### src/rtl/battleship_pkg.sv
// Shared definitions for the battleship game: grid geometry, coordinate type,
// cursor FSM states and button indexing.
package battleship_pkg;

  localparam int unsigned GRID_SIZE = 10;
  localparam int unsigned COORD_W   = 4;

  typedef logic [COORD_W-1:0] coord_t;

  typedef enum logic [1:0] {
    CurIdle   = 2'd0,
    CurHold   = 2'd1,
    CurRepeat = 2'd2
  } cursor_state_t;

  typedef enum logic [1:0] {
    DirUp    = 2'd0,
    DirDown  = 2'd1,
    DirLeft  = 2'd2,
    DirRight = 2'd3
  } dir_t;

  localparam int unsigned BTN_U = 0;
  localparam int unsigned BTN_D = 1;
  localparam int unsigned BTN_L = 2;
  localparam int unsigned BTN_R = 3;
  localparam int unsigned BTN_C = 4;
  localparam int unsigned NUM_BTNS = 5;

  function automatic coord_t coord_inc(coord_t c);
    return (c >= coord_t'(GRID_SIZE - 1)) ? '0 : c + coord_t'(1);
  endfunction

  // Out-of-range values also land on the last cell so the cursor can never escape.
  function automatic coord_t coord_dec(coord_t c);
    return ((c == '0) || (c >= coord_t'(GRID_SIZE))) ? coord_t'(GRID_SIZE - 1)
                                                      : c - coord_t'(1);
  endfunction

endpackage

### src/rtl/btn_debounce.sv
// One push button: 2-flop synchronizer, counting debouncer and rising-edge
// press detector.
module btn_debounce #(
  parameter int unsigned DEBOUNCE_CYCLES = 500000
) (
  input  logic clk,
  input  logic reset,
  input  logic btn_raw,
  output logic level,
  output logic press
);

  localparam int unsigned CNT_W = (DEBOUNCE_CYCLES > 1) ? $clog2(DEBOUNCE_CYCLES) : 1;
  localparam logic [CNT_W-1:0] CNT_LAST = CNT_W'(DEBOUNCE_CYCLES - 1);

  logic             sync1_q, sync2_q;
  logic             level_q, level_d;
  logic             prev_q;
  logic [CNT_W-1:0] cnt_q, cnt_d;

  always_ff @(posedge clk) begin
    if (reset) begin
      sync1_q <= 1'b0;
      sync2_q <= 1'b0;
      level_q <= 1'b0;
      prev_q  <= 1'b0;
      cnt_q   <= '0;
    end else begin
      sync1_q <= btn_raw;
      sync2_q <= sync1_q;
      level_q <= level_d;
      prev_q  <= level_q;
      cnt_q   <= cnt_d;
    end
  end

  // Any cycle where the synchronized input agrees with the level restarts the count.
  always_comb begin
    level_d = level_q;
    cnt_d   = '0;
    if (sync2_q != level_q) begin
      if (cnt_q >= CNT_LAST) begin
        level_d = sync2_q;
      end else if (cnt_q != '1) begin
        cnt_d = cnt_q + CNT_W'(1);
      end else begin
        cnt_d = cnt_q;
      end
    end
  end

  assign level = level_q;
  assign press = level_q & ~prev_q;

endmodule

### src/rtl/cursor_ctrl.sv
// Cursor controller: debounced direction buttons move a 10x10 grid cursor with
// hold-to-repeat, and the centre button issues a single-cycle fire request.
module cursor_ctrl
  import battleship_pkg::*;
#(
  parameter int unsigned DEBOUNCE_CYCLES = 500000,
  parameter int unsigned REPEAT_DELAY    = 50000000,
  parameter int unsigned REPEAT_RATE     = 15000000
) (
  input  logic               clk,
  input  logic               reset,
  input  logic               btn_u,
  input  logic               btn_d,
  input  logic               btn_l,
  input  logic               btn_r,
  input  logic               btn_c,
  input  logic               game_over,
  output logic [COORD_W-1:0] sprite_row,
  output logic [COORD_W-1:0] sprite_col,
  output logic               fire
);

  localparam int unsigned REP_MAX = (REPEAT_DELAY > REPEAT_RATE) ? REPEAT_DELAY : REPEAT_RATE;
  localparam int unsigned REP_W   = (REP_MAX > 1) ? $clog2(REP_MAX) : 1;
  localparam logic [REP_W-1:0] DELAY_LAST = REP_W'(REPEAT_DELAY - 1);
  localparam logic [REP_W-1:0] RATE_LAST  = REP_W'(REPEAT_RATE - 1);

  logic [NUM_BTNS-1:0] btn_raw, btn_level, btn_press;

  assign btn_raw = {btn_c, btn_r, btn_l, btn_d, btn_u};

  for (genvar i = 0; i < NUM_BTNS; i++) begin : g_btn
    btn_debounce #(
      .DEBOUNCE_CYCLES(DEBOUNCE_CYCLES)
    ) u_btn (
      .clk    (clk),
      .reset  (reset),
      .btn_raw(btn_raw[i]),
      .level  (btn_level[i]),
      .press  (btn_press[i])
    );
  end

  // The fire button is edge-only; its level has no consumer.
  logic unused_c_level;
  assign unused_c_level = btn_level[BTN_C];

  cursor_state_t state_q, state_d;
  dir_t          dir_q, dir_d;
  logic [REP_W-1:0] rep_cnt_q, rep_cnt_d, rep_inc;
  coord_t        row_q, row_d, col_q, col_d;
  logic          fire_q, fire_d;

  logic any_press, held_level, move_en;
  dir_t press_dir, move_dir;

  always_ff @(posedge clk) begin
    if (reset) begin
      state_q   <= CurIdle;
      dir_q     <= DirUp;
      rep_cnt_q <= '0;
      row_q     <= '0;
      col_q     <= '0;
      fire_q    <= 1'b0;
    end else begin
      state_q   <= state_d;
      dir_q     <= dir_d;
      rep_cnt_q <= rep_cnt_d;
      row_q     <= row_d;
      col_q     <= col_d;
      fire_q    <= fire_d;
    end
  end

  always_comb begin
    any_press = |btn_press[BTN_R:BTN_U];
    press_dir = DirUp;
    if (btn_press[BTN_U])      press_dir = DirUp;
    else if (btn_press[BTN_D]) press_dir = DirDown;
    else if (btn_press[BTN_L]) press_dir = DirLeft;
    else if (btn_press[BTN_R]) press_dir = DirRight;

    held_level = 1'b0;
    unique case (dir_q)
      DirUp:    held_level = btn_level[BTN_U];
      DirDown:  held_level = btn_level[BTN_D];
      DirLeft:  held_level = btn_level[BTN_L];
      DirRight: held_level = btn_level[BTN_R];
      default:  held_level = 1'b0;
    endcase

    rep_inc = (rep_cnt_q == '1) ? rep_cnt_q : rep_cnt_q + REP_W'(1);
  end

  always_comb begin
    state_d   = state_q;
    dir_d     = dir_q;
    rep_cnt_d = rep_inc;
    move_en   = 1'b0;
    move_dir  = dir_q;
    fire_d    = btn_press[BTN_C] & ~game_over;

    if (game_over) begin
      state_d   = CurIdle;
      rep_cnt_d = '0;
    end else if (any_press && ((state_q == CurIdle) || (press_dir != dir_q))) begin
      // A fresh press always wins over the hold/repeat timing of the old direction.
      move_en   = 1'b1;
      move_dir  = press_dir;
      dir_d     = press_dir;
      rep_cnt_d = '0;
      state_d   = CurHold;
    end else begin
      unique case (state_q)
        CurIdle: begin
          rep_cnt_d = '0;
        end
        CurHold: begin
          if (!held_level) begin
            state_d   = CurIdle;
            rep_cnt_d = '0;
          end else if (rep_cnt_q >= DELAY_LAST) begin
            move_en   = 1'b1;
            rep_cnt_d = '0;
            state_d   = CurRepeat;
          end
        end
        CurRepeat: begin
          if (!held_level) begin
            state_d   = CurIdle;
            rep_cnt_d = '0;
          end else if (rep_cnt_q >= RATE_LAST) begin
            move_en   = 1'b1;
            rep_cnt_d = '0;
          end
        end
        default: begin
          state_d   = CurIdle;
          rep_cnt_d = '0;
        end
      endcase
    end
  end

  always_comb begin
    row_d = row_q;
    col_d = col_q;
    if (move_en) begin
      unique case (move_dir)
        DirUp:    row_d = coord_dec(row_q);
        DirDown:  row_d = coord_inc(row_q);
        DirLeft:  col_d = coord_dec(col_q);
        DirRight: col_d = coord_inc(col_q);
        default:  row_d = row_q;
      endcase
    end
  end

  assign sprite_row = row_q;
  assign sprite_col = col_q;
  assign fire       = fire_q;

endmodule

### config.mk
export PLATFORM = ihp-sg13g2
export DESIGN_NAME = cursor_ctrl
export DESIGN_NICKNAME = d
export VERILOG_FILES = /design/src/rtl/battleship_pkg.sv /design/src/rtl/btn_debounce.sv /design/src/rtl/cursor_ctrl.sv
export SDC_FILE = /design/constraint.sdc
export NUM_CORES = 1
export LEC_CHECK = 0
export BUFFER_PORTS_ARGS = -buffer_cell sg13g2_buf_2
export CORE_MARGIN = 35
export CORE_UTILIZATION = 37
export CTS_CLUSTER_SIZE = 8
export DETAILED_ROUTE_END_ITERATION = 10
export PLACE_DENSITY_LB_ADDON = 0.25
export SLEW_MARGIN = 20
export SYNTH_ARGS = -nofsm -noshare
export SYNTH_HDL_FRONTEND = slang
export SYNTH_SLANG_ARGS = --single-unit
### constraint.sdc
create_clock -name clk -period 1.8 [get_ports clk]
set_input_delay 0.09 -clock clk [delete_from_list [all_inputs] [get_ports clk]]
set_output_delay 0.09 -clock clk [all_outputs]
set_load 0.02 [all_outputs]
==> results.yml, run 1 <==
sta:
  final_critical_path_setup_slack_ns: 0.136
  rsz0062_at_grt: "false"
  drv_fanout: 1
  fin_setup_tns_ns: 0
  report.final.slew_viol_count: 0
  top_achievable_clock_speed_mhz: 601
  slew-limit-headroom_pct: 87.4
  finalSetupViolCount: 0
  final.period_utilization_pct: 92.4
  minimum_clock_period_after_layout_ns: 1.66
  clock-skew-final_ns: 0.00550
  tightest_slew_ns: 0.315
  timing_hold_violations_final: 0
setup_path:
  rr_endpoint: "sprite_row[3]"
  crit_path_max_incr_delay_ns: 0.28
  r2r_setup_slack_ns: 0.14
  type_of_destination_of_the_critical_path: "flip-flop"
  criticalPathCategory: "reg2reg"
  worst_r2r_path_depth: 9
  regToRegStartpoint: "g_btn[1].u_btn.level"
  slowest_stage_cell_cp: "sg13g2_a221oi_1"
  path_buf_inv: 1
  cp-start-kind: "flip-flop"
  crit_path_frequent_cell: "sg13g2_a21oi_1"
  cp_max_fo: 5
  arrival_ns: 1.91
  crit_family: "simple AND/OR/NAND/NOR gates"
  timing.critical_path.cells: "nor2b_1 -> o21ai_1 -> a221oi_1 -> buf_1 -> and2_1 -> nand3_1 -> nor3_1 -> a21oi_1 -> a21oi_1"
  worst_endpoint_required_time_ns: 2.04
hold_path:
  worstHoldPathCells: 1
  timing.hold.worst.class: "reg2reg"
  worstHoldEndpoint: "fire"
  hold_path_startpoint: "g_btn[4].u_btn.prev_q"
cts:
  clk-insertion-delay-late_ns: 0.37
  clock_tree.buffer_depth: 3
  clk_transition_reported_paths_ns: 0.03
  htree_levels: 5
  clk_root_buffer_cell: "sg13g2_buf_8"
  cts_tree: "done"
  numCtsBuffers: 49
  cts_sinks: 154
synth:
  ys_top_cells_by_area: "sg13g2_dfrbpq_1 51%, sg13g2_nor2_1 4.8%, sg13g2_xor2_1 4.3%"
  yosysSeqAreaShare_pct: 50.9
  synthesis.instances: 894
  yosys.area_share.xor_xnor_pct: 7.83
  synth_compound_gate_area_share_pct: 9.31
  post_synth_mux_area_share_pct: 0.869
  avgSynthCellArea_um2: 16.6
  post_synthesis_cell_type_with_the_largest_combined_area: "sg13g2_dfrbpq_1"
  synth-seq-cells: 154
  synth_top_area_share_pct: 50.9
  area_share_of_and_or_nand_nor_cells_after_synthesis_pct: 26.1
  synth_area_um2: 14800
  synth_comb_area_leader: "simple AND/OR/NAND/NOR gates"
  yosysWarningCount: 1
  yosys.cell_types.count: 36
final_layout:
  final_nets: 1128
  area_growth_syn_to_layout_pct: 19.5
  nFillCells: 2378
  post_route_cells_drive_above_1_share_pct: 9.25
  n_antenna_cell: 0
  commonest_cells_after_routing_fill_and_taps_aside: "154 x sg13g2_dfrbpq_1, 154 x sg13g2_tiehi, 98 x sg13g2_nor2_1"
pwr:
  ir_worst_vdd_v: 0.00738
  p_per_area_nw_per_um2: 482
  static-leakage-power_uw: 1.42
detailed_routing:
  route.antenna.remaining_nets: 0
  drt_iter0_drc: 258
  detailroute.via_count: 6166
  drt-metal2-wl_mm: 11.9
  wl_per_cell_um: 18.8
  drt_pass1_iterations: 5
  vias_per_cell: 5.49
  routed_wl_mm: 21.2
  metal3RoutedLength_mm: 9.06
  dr_wl_metal4_um: 242
  drcViolationCount: 0
global_route:
  grt_util_all_layers_pct: 3.95
  grt_start_max_net_pins: 17
  antenna_found_initial: 0
  grt-ovfl-total: 0
  vias_in_the_first_global_route: 6296
  wire_length_of_the_first_global_routing_pass_mm: 35.9
floorplan:
  core_footprint_um2: 39200
  std_cell_rows: 52
  tapCellCount: 0
  die_width_um: 270
  floorplan.io_pins: 17
  floorplan.die.height_um: 270
  initial_utilization_pct: 37.8
  fp.dieArea_um2: 73000
place:
  gpl.final_weighted_congestion: 0.460
  portBuffers: 16
  dpl.hpwl_mm: 15.3
  pre_cts_slack_ns: -0.0608
flow_run:
  cap_violations: 0
run_status:
  failed_checks: "max-fanout violations"
  status: "finished, violations left"
-- area by class of cell --
class	instances	area (µm²)	area share, %
repair buffers	83	769	4.34
multi-input cells	641	6550	37.0
flip-flops and latches	154	7540	42.6
inverters	37	201	1.14
tie cells	154	1120	6.31
clock inverters	6	32.7	0.184
clock buffers	49	1500	8.49
-- report_power, final --
part | internal [µW] | total [µW] | switching [µW]
clock network | 2640 | 3790 | 1150
registers | 4650 | 4650 | 3.53
logic | 26.4 | 88.9 | 62.4
-- worst max path at each step --
stage | startpoint | endpoint | slack (ns) | cells past startpoint
after floorplan | rep_cnt_q[0] | rep_cnt_q[10] | 0.11 | 10
after global placement | rep_cnt_q[1] | rep_cnt_q[8] | 0.07 | 9
after detailed placement | rep_cnt_q[1] | rep_cnt_q[20] | -0.06 | 9
after CTS | rep_cnt_q[1] | rep_cnt_q[23] | 0.03 | 9
after global routing | g_btn[0].u_btn.level | rep_cnt_q[16] | 0.001 | 10
final | g_btn[1].u_btn.level | sprite_row[3] | 0.14 | 9
-- worst reg2reg max path, stage by stage (launching register included) --
cell and delay (ns):
sg13g2_dfrbpq_1 0.22, sg13g2_nor2b_1 0.18, sg13g2_o21ai_1 0.10, sg13g2_a221oi_1 0.28, sg13g2_buf_1 0.17, sg13g2_and2_1 0.16, sg13g2_nand3_1 0.15, sg13g2_nor3_1 0.15
sg13g2_a21oi_1 0.07, sg13g2_a21oi_1 0.07
-- timing repair --
| action | CTS | global route |
|---|---|---|
| resized for setup | 0 | 1 |
| setup buffers | 1 | 2 |
| pin swaps | 1 | 3 |
| setup endpoints to repair | 23 | 25 |
| endpoints found under the hold margin | 8 | 0 |
| hold buffers | 7 | 0 |
-- state kept, by name (all words and copies together), names as in the netlist --
register	flops
g_btn.u_btn.prev_q	5
g_btn.u_btn.level	5
fire	1
g_btn.u_btn.sync1_q	5
g_btn.u_btn.cnt_q	95
state_q	2
sprite_row	4
g_btn.u_btn.sync2_q	5
rep_cnt_q	26
dir_q	2
sprite_col	4
-- cell usage after synthesis --
master / count
sg13g2_dfrbpq_1: 154
sg13g2_nor2_1: 98
sg13g2_nand2_1: 65
sg13g2_a21oi_1: 64
sg13g2_buf_1: 53
sg13g2_xor2_1: 44
sg13g2_nand3_1: 42
sg13g2_nor2b_1: 39
sg13g2_inv_1: 37
sg13g2_nor3_1: 37
sg13g2_xnor2_1: 36
sg13g2_o21ai_1: 29
sg13g2_and2_1: 25
sg13g2_nand4_1: 23
sg13g2_a21oi_2: 20
sg13g2_and3_1: 20
sg13g2_nor4_1: 20
sg13g2_and4_1: 14
sg13g2_or3_1: 12
sg13g2_nand2b_1: 10
sg13g2_a21o_1: 8
sg13g2_or2_1: 8
sg13g2_a221oi_1: 7
sg13g2_buf_2: 5
sg13g2_mux2_1: 5
sg13g2_a22oi_1: 4
sg13g2_nand3b_1: 3
sg13g2_buf_16: 2
sg13g2_nor4_2: 2
sg13g2_or4_1: 2
sg13g2_buf_4: 1
sg13g2_mux4_1: 1
sg13g2_nor2_2: 1
sg13g2_nor3_2: 1
sg13g2_or2_2: 1
sg13g2_tiehi: 1
-- cell families (layout without fill, tap and decap cells) --
kind of cell           Yosys count  in the layout
buffers and inverters           98            175
AND/OR/NAND/NOR                423            423
multiplexers                     6              6
XOR/XNOR                        80             80
other                            1            154
flip-flops                     154            154
AO/OA/AOI/OAI                  132            132
-- metal layers --
| layer | track usage [%] | part of all wire (%) |
|---|---|---|
| Metal2 | 9.86 | 56 |
| Metal4 | 0 | 1.1 |
| Metal3 | 6.29 | 43 |
| Metal5 | 0 | 0 |
-- per-stage QoR --
stage	hold slack (ns)	area (µm²)	util [%]	std cells	total power, µW
3_5_place_dp	0.231	16000	40.8	1059	4770
6_report	0.235	17700	45.1	1124	8540
5_1_grt	0.203	17700	45.1	1124	8790
4_1_cts	0.213	17700	45.1	1122	8620
3_3_place_gp	0.226	16000	40.8	1059	4770
2_1_floorplan	0.180	15900	-	1047	4750
Power figures use the tool's default switching activity.
==> run 2: changes to the inputs <==
==> constraint.sdc (replaced) <==
create_clock -name clk -period 1.8 [get_ports clk]
set_input_delay 0.36 -clock clk [delete_from_list [all_inputs] [get_ports clk]]
set_output_delay 0.36 -clock clk [all_outputs]
set_load 0.02 [all_outputs]
==> run 2 against run 1 <==
  * The run still ends with max-fanout violations unresolved
  * Global-route usage is essentially flat
  * Clock-buffer cell count is the same
  * Design area shrank 0.49%
  * Clock power is essentially flat
  * Sequential cell count is the same
  * Cell count shrank 0.36%
  * Via count grew 0.21%
  * Non-clock buffer count shrank 4
  * Maximum frequency grew 0.99%
  * Power is essentially flat
  * Routed wire length grew 0.90%
  * Largest power group unchanged
==> results.yml, run 2 (synthesis gave the netlist of run 1 again) <==
setup_path:
  regToRegStartpoint: "g_btn[0].u_btn.level"
  type_of_destination_of_the_critical_path: "flip-flop"
  r2r_setup_slack_ns: 0.15
  cp_max_fo: 6
  worst_r2r_path_depth: 10
  arrival_ns: 1.89
  worst_endpoint_required_time_ns: 2.05
  cp-start-kind: "flip-flop"
  timing.critical_path.cells: "nand2b_1 -> and4_1 -> nor4_2 -> a21oi_1 -> o21ai_1 -> and4_1 -> o21ai_1 -> buf_4 -> buf_8 -> a21oi_2"
  criticalPathCategory: "reg2reg"
  slowest_stage_cell_cp: "sg13g2_dfrbpq_1"
  crit_path_max_incr_delay_ns: 0.21
  rr_endpoint: "rep_cnt_q[13]"
floorplan:
  initial_utilization_pct: 37.8
  floorplan.io_pins: 17
  fp.dieArea_um2: 73000
  std_cell_rows: 52
  core_footprint_um2: 39200
  floorplan.die.height_um: 270
  tapCellCount: 0
  die_width_um: 270
detailed_routing:
  route.antenna.remaining_nets: 0
  wl_per_cell_um: 19.1
  vias_per_cell: 5.52
  drcViolationCount: 0
  drt_iter0_drc: 222
  detailroute.via_count: 6179
  routed_wl_mm: 21.4
  drt_pass1_iterations: 4
pwr:
  ir_worst_vdd_v: 0.00798
  p_per_area_nw_per_um2: 485
  static-leakage-power_uw: 1.43
  total_power_uw: 8550
sta:
  finalSetupViolCount: 0
  final.period_utilization_pct: 91.5
  top_achievable_clock_speed_mhz: 607
  clock-skew-final_ns: 0.00607
  drv_fanout: 1
  report.final.slew_viol_count: 0
  tightest_slew_ns: 0.320
  timing_hold_violations_final: 0
  fin_setup_tns_ns: 0
  slew-limit-headroom_pct: 87.2
  minimum_clock_period_after_layout_ns: 1.65
cts:
  numCtsBuffers: 49
  cts.hold.buffers_added: 0
  cts_tree: "done"
  clock_tree.buffer_depth: 3
  clk_transition_reported_paths_ns: 0.03
  cts_sinks: 154
  clk-insertion-delay-late_ns: 0.37
  htree_levels: 5
  clk_root_buffer_cell: "sg13g2_buf_8"
final_layout:
  largestRegisters: "g_btn.u_btn.cnt_q (95), rep_cnt_q (26)"
  largest_register: "g_btn.u_btn.cnt_q"
  nFillCells: 2359
  post_route_cells_drive_above_1_share_pct: 9.46
  final_nets: 1124
  finalInstanceArea_um2: 17600
  fin_util_pct: 44.9
  largest_register_ff_count: 95
  most_frequent_standard_cell_in_the_layout_excluding_fill_and_tap_cells: "sg13g2_tiehi"
  n_antenna_cell: 0
  area_growth_syn_to_layout_pct: 18.9
  commonest_cells_after_routing_fill_and_taps_aside: "154 x sg13g2_tiehi, 153 x sg13g2_dfrbpq_1, 98 x sg13g2_nor2_1"
place:
  dpl.hpwl_mm: 15.5
  gpl.final_weighted_congestion: 0.460
  dpl_cell_area_um2: 16000
  portBuffers: 16
hold_path:
  timing.hold.worst.class: "in2reg"
  worstHoldEndpoint: "g_btn[2].u_btn.sync1_q"
  hold_path_startpoint: "btn_l"
  worstHoldPathCells: 2
global_route:
  grt-ovfl-total: 0
  wire_length_of_the_first_global_routing_pass_mm: 35.5
  grt_start_max_net_pins: 17
  vias_in_the_first_global_route: 6154
  antenna_found_initial: 0
  grt_util_all_layers_pct: 3.91
flow_run:
  cap_violations: 0
run_status:
  status: "finished, violations left"
  failed_checks: "max-fanout violations"
[run 2: worst max path at each step]
stage          depth (start not counted)       endpoint                 start  slack (ns)
2_1_floorplan                         10  rep_cnt_q[10]          rep_cnt_q[0]        0.11
3_3_place_gp                          10   rep_cnt_q[0]  g_btn[0].u_btn.level        0.12
3_5_place_dp                           9   rep_cnt_q[0]          rep_cnt_q[0]        0.05
4_1_cts                                9   rep_cnt_q[0]          rep_cnt_q[0]        0.04
5_1_grt                               10   rep_cnt_q[0]          rep_cnt_q[1]       -0.02
6_report                              10  rep_cnt_q[13]  g_btn[0].u_btn.level        0.15
[run 2: through the flow]
step / hold slack (ns) / std cells / worst slack (ns)
after floorplan: 0.222 / 1047 / 0.107
after global placement: 0.240 / 1058 / 0.124
after detailed placement: 0.243 / 1058 / 0.0471
after CTS: 0.112 / 1113 / 0.0357
after global routing: 0.101 / 1120 / -0.0206
final: 0.143 / 1120 / 0.153
[run 2: layout make-up]
cell class	count	area (µm²)	area share [%]
timing repair buffer	79	680	3.86
tie	154	1120	6.34
multi-input combinational	641	6550	37.1
clock inverter	6	32.7	0.185
inverter	37	201	1.14
clock buffer	49	1500	8.53
sequential	154	7550	42.8
[run 2: layer usage]
layer | GRT usage (%) | wire [µm] | vias to the layer above | share of wire, %
Metal1 | - | - | 3465 | -
Metal2 | 9.70 | 12000 | 2654 | 56
Metal3 | 6.27 | 9100 | 58 | 43
Metal4 | 0 | 215 | 2 | 1.0
Metal5 | 0 | 16 | - | 0.075
[run 2: where the power goes]
group          switching (µW)  total (µW)  internal, µW
combinational            61.3        80.3          18.9
clock                    1170        3810          2640
sequential               3.57        4650          4650
total                    1230        8550          7310
[run 2: critical path, delay by kind of cell (launching register included)]
family	cells	cell delay, ns
simple gates	4	0.66
buf+inv	2	0.22
flops	1	0.21
compound gates	4	0.44
[run 2: what timing repair did]
item / CTS / global route
gates resized for setup: 0 / 4
setup buffers: 0 / 7
endpoints found under the setup margin: 0 / 28
==> run 3: changes to the inputs <==
- CORE_UTILIZATION: 37 -> 62
- clock period: 1.8 -> 1.6 ns (I/O delays scaled with it)
==> run 3 against run 2 <==
  * The run still ends with max-fanout violations unresolved
  * Setup slack worse by 0.13 ns
  * Die area is 31% lower
  * Clock-buffer cell count stayed put
  * Worst hold slack worse by 0.042 ns
  * Clock skew is 0.0010 ns lower
  * Maximum frequency is 4.6% higher
  * Cell count is 3.5% higher
  * Sequential cell count stayed put
  * Critical path depth is 1 higher
  * Non-clock buffer count is 39 higher
==> results.yml, run 3 (synthesis gave the netlist of run 1 again) <==
pwr:
  seq_power_share_pct: 54.7
  net-switching-power_uw: 1350
  p_int_uw: 8230
  ir_worst_vdd_v: 0.0164
  combinationalPowerShare_pct: 1.0
  p_per_area_nw_per_um2: 528
  clkPwrFrac_pct: 44.4
  static-leakage-power_uw: 0.437
  p_sw_share_pct: 14.1
sta:
  drv_fanout: 1
  tightest_slew_ns: 0.283
  report.final.slew_viol_count: 0
  timing_hold_violations_final: 0
  slew-limit-headroom_pct: 88.7
  top_achievable_clock_speed_mhz: 635
  final.period_utilization_pct: 98.4
  final_critical_path_setup_slack_ns: 0.0249
  finalSetupViolCount: 0
  clock-skew-final_ns: 0.00507
  rsz0062_at_grt: "true"
  minimum_clock_period_after_layout_ns: 1.58
  fin_setup_tns_ns: 0
cts:
  cts_tree: "done"
  htree_levels: 5
  cts.hold.buffers_added: 0
  clk-insertion-delay-late_ns: 0.37
  numCtsBuffers: 49
  cts_sinks: 154
  clock_tree.buffer_depth: 3
  clk_transition_reported_paths_ns: 0.03
  clk_root_buffer_cell: "sg13g2_buf_8"
final_layout:
  most_frequent_standard_cell_in_the_layout_excluding_fill_and_tap_cells: "sg13g2_tiehi"
  final_nets: 1163
  largest_register: "g_btn.u_btn.cnt_q"
  largestRegisters: "g_btn.u_btn.cnt_q (95), rep_cnt_q (26)"
  multi_input_area_um2: 6660
  post_route_cells_drive_above_1_share_pct: 12.4
  fin_util_pct: 77.7
  area_growth_syn_to_layout_pct: 22.4
  ff_latch_area_um2: 7550
  commonest_cells_after_routing_fill_and_taps_aside: "154 x sg13g2_tiehi, 150 x sg13g2_dfrbpq_1, 97 x sg13g2_nor2_1"
  nFillCells: 956
  n_antenna_cell: 0
  largest_register_ff_count: 95
detailed_routing:
  drt_iter0_drc: 269
  drcViolationCount: 0
  detailroute.via_count: 6438
  drt_pass1_iterations: 4
  vias_per_cell: 5.55
  routed_wl_mm: 21.9
  wl_per_cell_um: 18.9
  route.antenna.remaining_nets: 0
setup_path:
  setup.worst_path.start: "g_btn[3].u_btn.level"
  worst_r2r_path_depth: 11
  cp_max_fo: 8
  timing.critical_path.to: "rep_cnt_q[16]"
  r2r_setup_slack_ns: 0.02
  regToRegStartpoint: "g_btn[3].u_btn.level"
  criticalPathCategory: "reg2reg"
  arrival_ns: 1.82
  type_of_destination_of_the_critical_path: "flip-flop"
  worst_endpoint_required_time_ns: 1.84
  rr_endpoint: "rep_cnt_q[16]"
  cp-start-kind: "flip-flop"
global_route:
  wire_length_of_the_first_global_routing_pass_mm: 35.6
  grt-ovfl-total: 0
  grt_util_all_layers_pct: 5.62
  antenna_found_initial: 0
  grt_start_max_net_pins: 17
  vias_in_the_first_global_route: 6334
place:
  gpl.final_weighted_congestion: 0.487
  portBuffers: 16
  dpl.hpwl_mm: 15.2
  pre_cts_slack_ns: -0.0667
run_status:
  status: "finished, violations left"
  failed_checks: "max-fanout violations"
hold_path:
  timing.hold.worst.class: "in2reg"
floorplan:
  floorplan.die.height_um: 225
  floorplan.io_pins: 17
  die_width_um: 225
  core_footprint_um2: 23400
  tapCellCount: 0
  initial_utilization_pct: 63.5
  std_cell_rows: 40
  fp.dieArea_um2: 50500
flow_run:
  cap_violations: 0
-- run 3: changes by cell type in the layout (fill, tap and decap cells not counted), moves of 3 or more --
| cell | delta |
|---|---|
| sg13g2_dfrbpq_2 | +3 |
| sg13g2_buf_4 | +4 |
| sg13g2_nand2b_1 | -3 |
| sg13g2_nor3_1 | -4 |
| sg13g2_dfrbpq_1 | -3 |
| sg13g2_nor4_2 | +3 |
| sg13g2_a21oi_2 | +4 |
| sg13g2_nor3_2 | +4 |
| sg13g2_buf_2 | +8 |
| sg13g2_buf_1 | +24 |
| sg13g2_nand2b_2 | +3 |
| sg13g2_nor4_1 | -3 |
| sg13g2_a21oi_1 | -4 |
-- run 3: repair_timing --
item,CTS,global route
setup buffers,3,26
resized for setup,0,36
setup endpoints to repair,28,54
pin swaps,2,20
cloned,0,0
-- run 3: cell type report --
cell class / instances / area share (%)
Inverter: 37 / 1.11
Sequential cell: 154 / 41.6
Tie cell: 154 / 6.16
Clock inverter: 6 / 0.180
Clock buffer: 49 / 8.29
Multi-Input combinational cell: 641 / 36.7
Timing Repair Buffer: 118 / 5.94
-- run 3: through the flow --
stage / power, µW / instance area, µm² / std cells / hold slack (ns)
after detailed placement: 5360 / 16200 / 1075 / 0.232
after global placement: 5360 / 16200 / 1075 / 0.228
after global routing: 9820 / 18100 / 1159 / 0.0701
after CTS: 9620 / 17800 / 1133 / 0.0753
after floorplan: 5340 / 15900 / 1047 / 0.222
final: 9580 / 18100 / 1159 / 0.101
-- run 3: critical path, cell delays in order (launching register included) --
cell,delay (ns)
sg13g2_dfrbpq_1,0.17
sg13g2_nor2b_2,0.08
sg13g2_buf_2,0.08
sg13g2_and4_1,0.10
sg13g2_nor4_2,0.17
sg13g2_a21oi_1,0.10
sg13g2_o21ai_1,0.13
sg13g2_and4_1,0.22
sg13g2_o21ai_1,0.11
sg13g2_buf_2,0.13
sg13g2_buf_8,0.10
sg13g2_a21oi_2,0.05
-- run 3: worst min-delay path by stage --
stage / startpoint / endpoint / slack (ns) / cells after the start
detailed placement: g_btn[4].u_btn.prev_q / fire / 0.23 / 1
finish: btn_l / g_btn[2].u_btn.sync1_q / 0.10 / 2
floorplan: g_btn[4].u_btn.prev_q / fire / 0.22 / 1
global placement: g_btn[4].u_btn.prev_q / fire / 0.23 / 1
CTS: btn_d / g_btn[1].u_btn.sync1_q / 0.08 / 2
global route: btn_d / g_btn[1].u_btn.sync1_q / 0.07 / 2
-- run 3: power groups by stage --
stage,clock (µW),sequential (µW),combinational [µW]
after floorplan,0,5280,66.3
after global placement,0,5280,82.4
after detailed placement,0,5280,83.0
after CTS,4300,5240,83.4
after global routing,4480,5230,107
final,4250,5240,92.9
-- run 3: metal layers --
layer	vias up	routed length, µm	share of wire [%]	GRT usage [%]
Metal2	2787	13000	59	15.1
Metal1	3535	-	-	-
Metal5	-	0	0	0
Metal3	116	8330	38	8.03
Metal4	0	559	2.6	0.0844
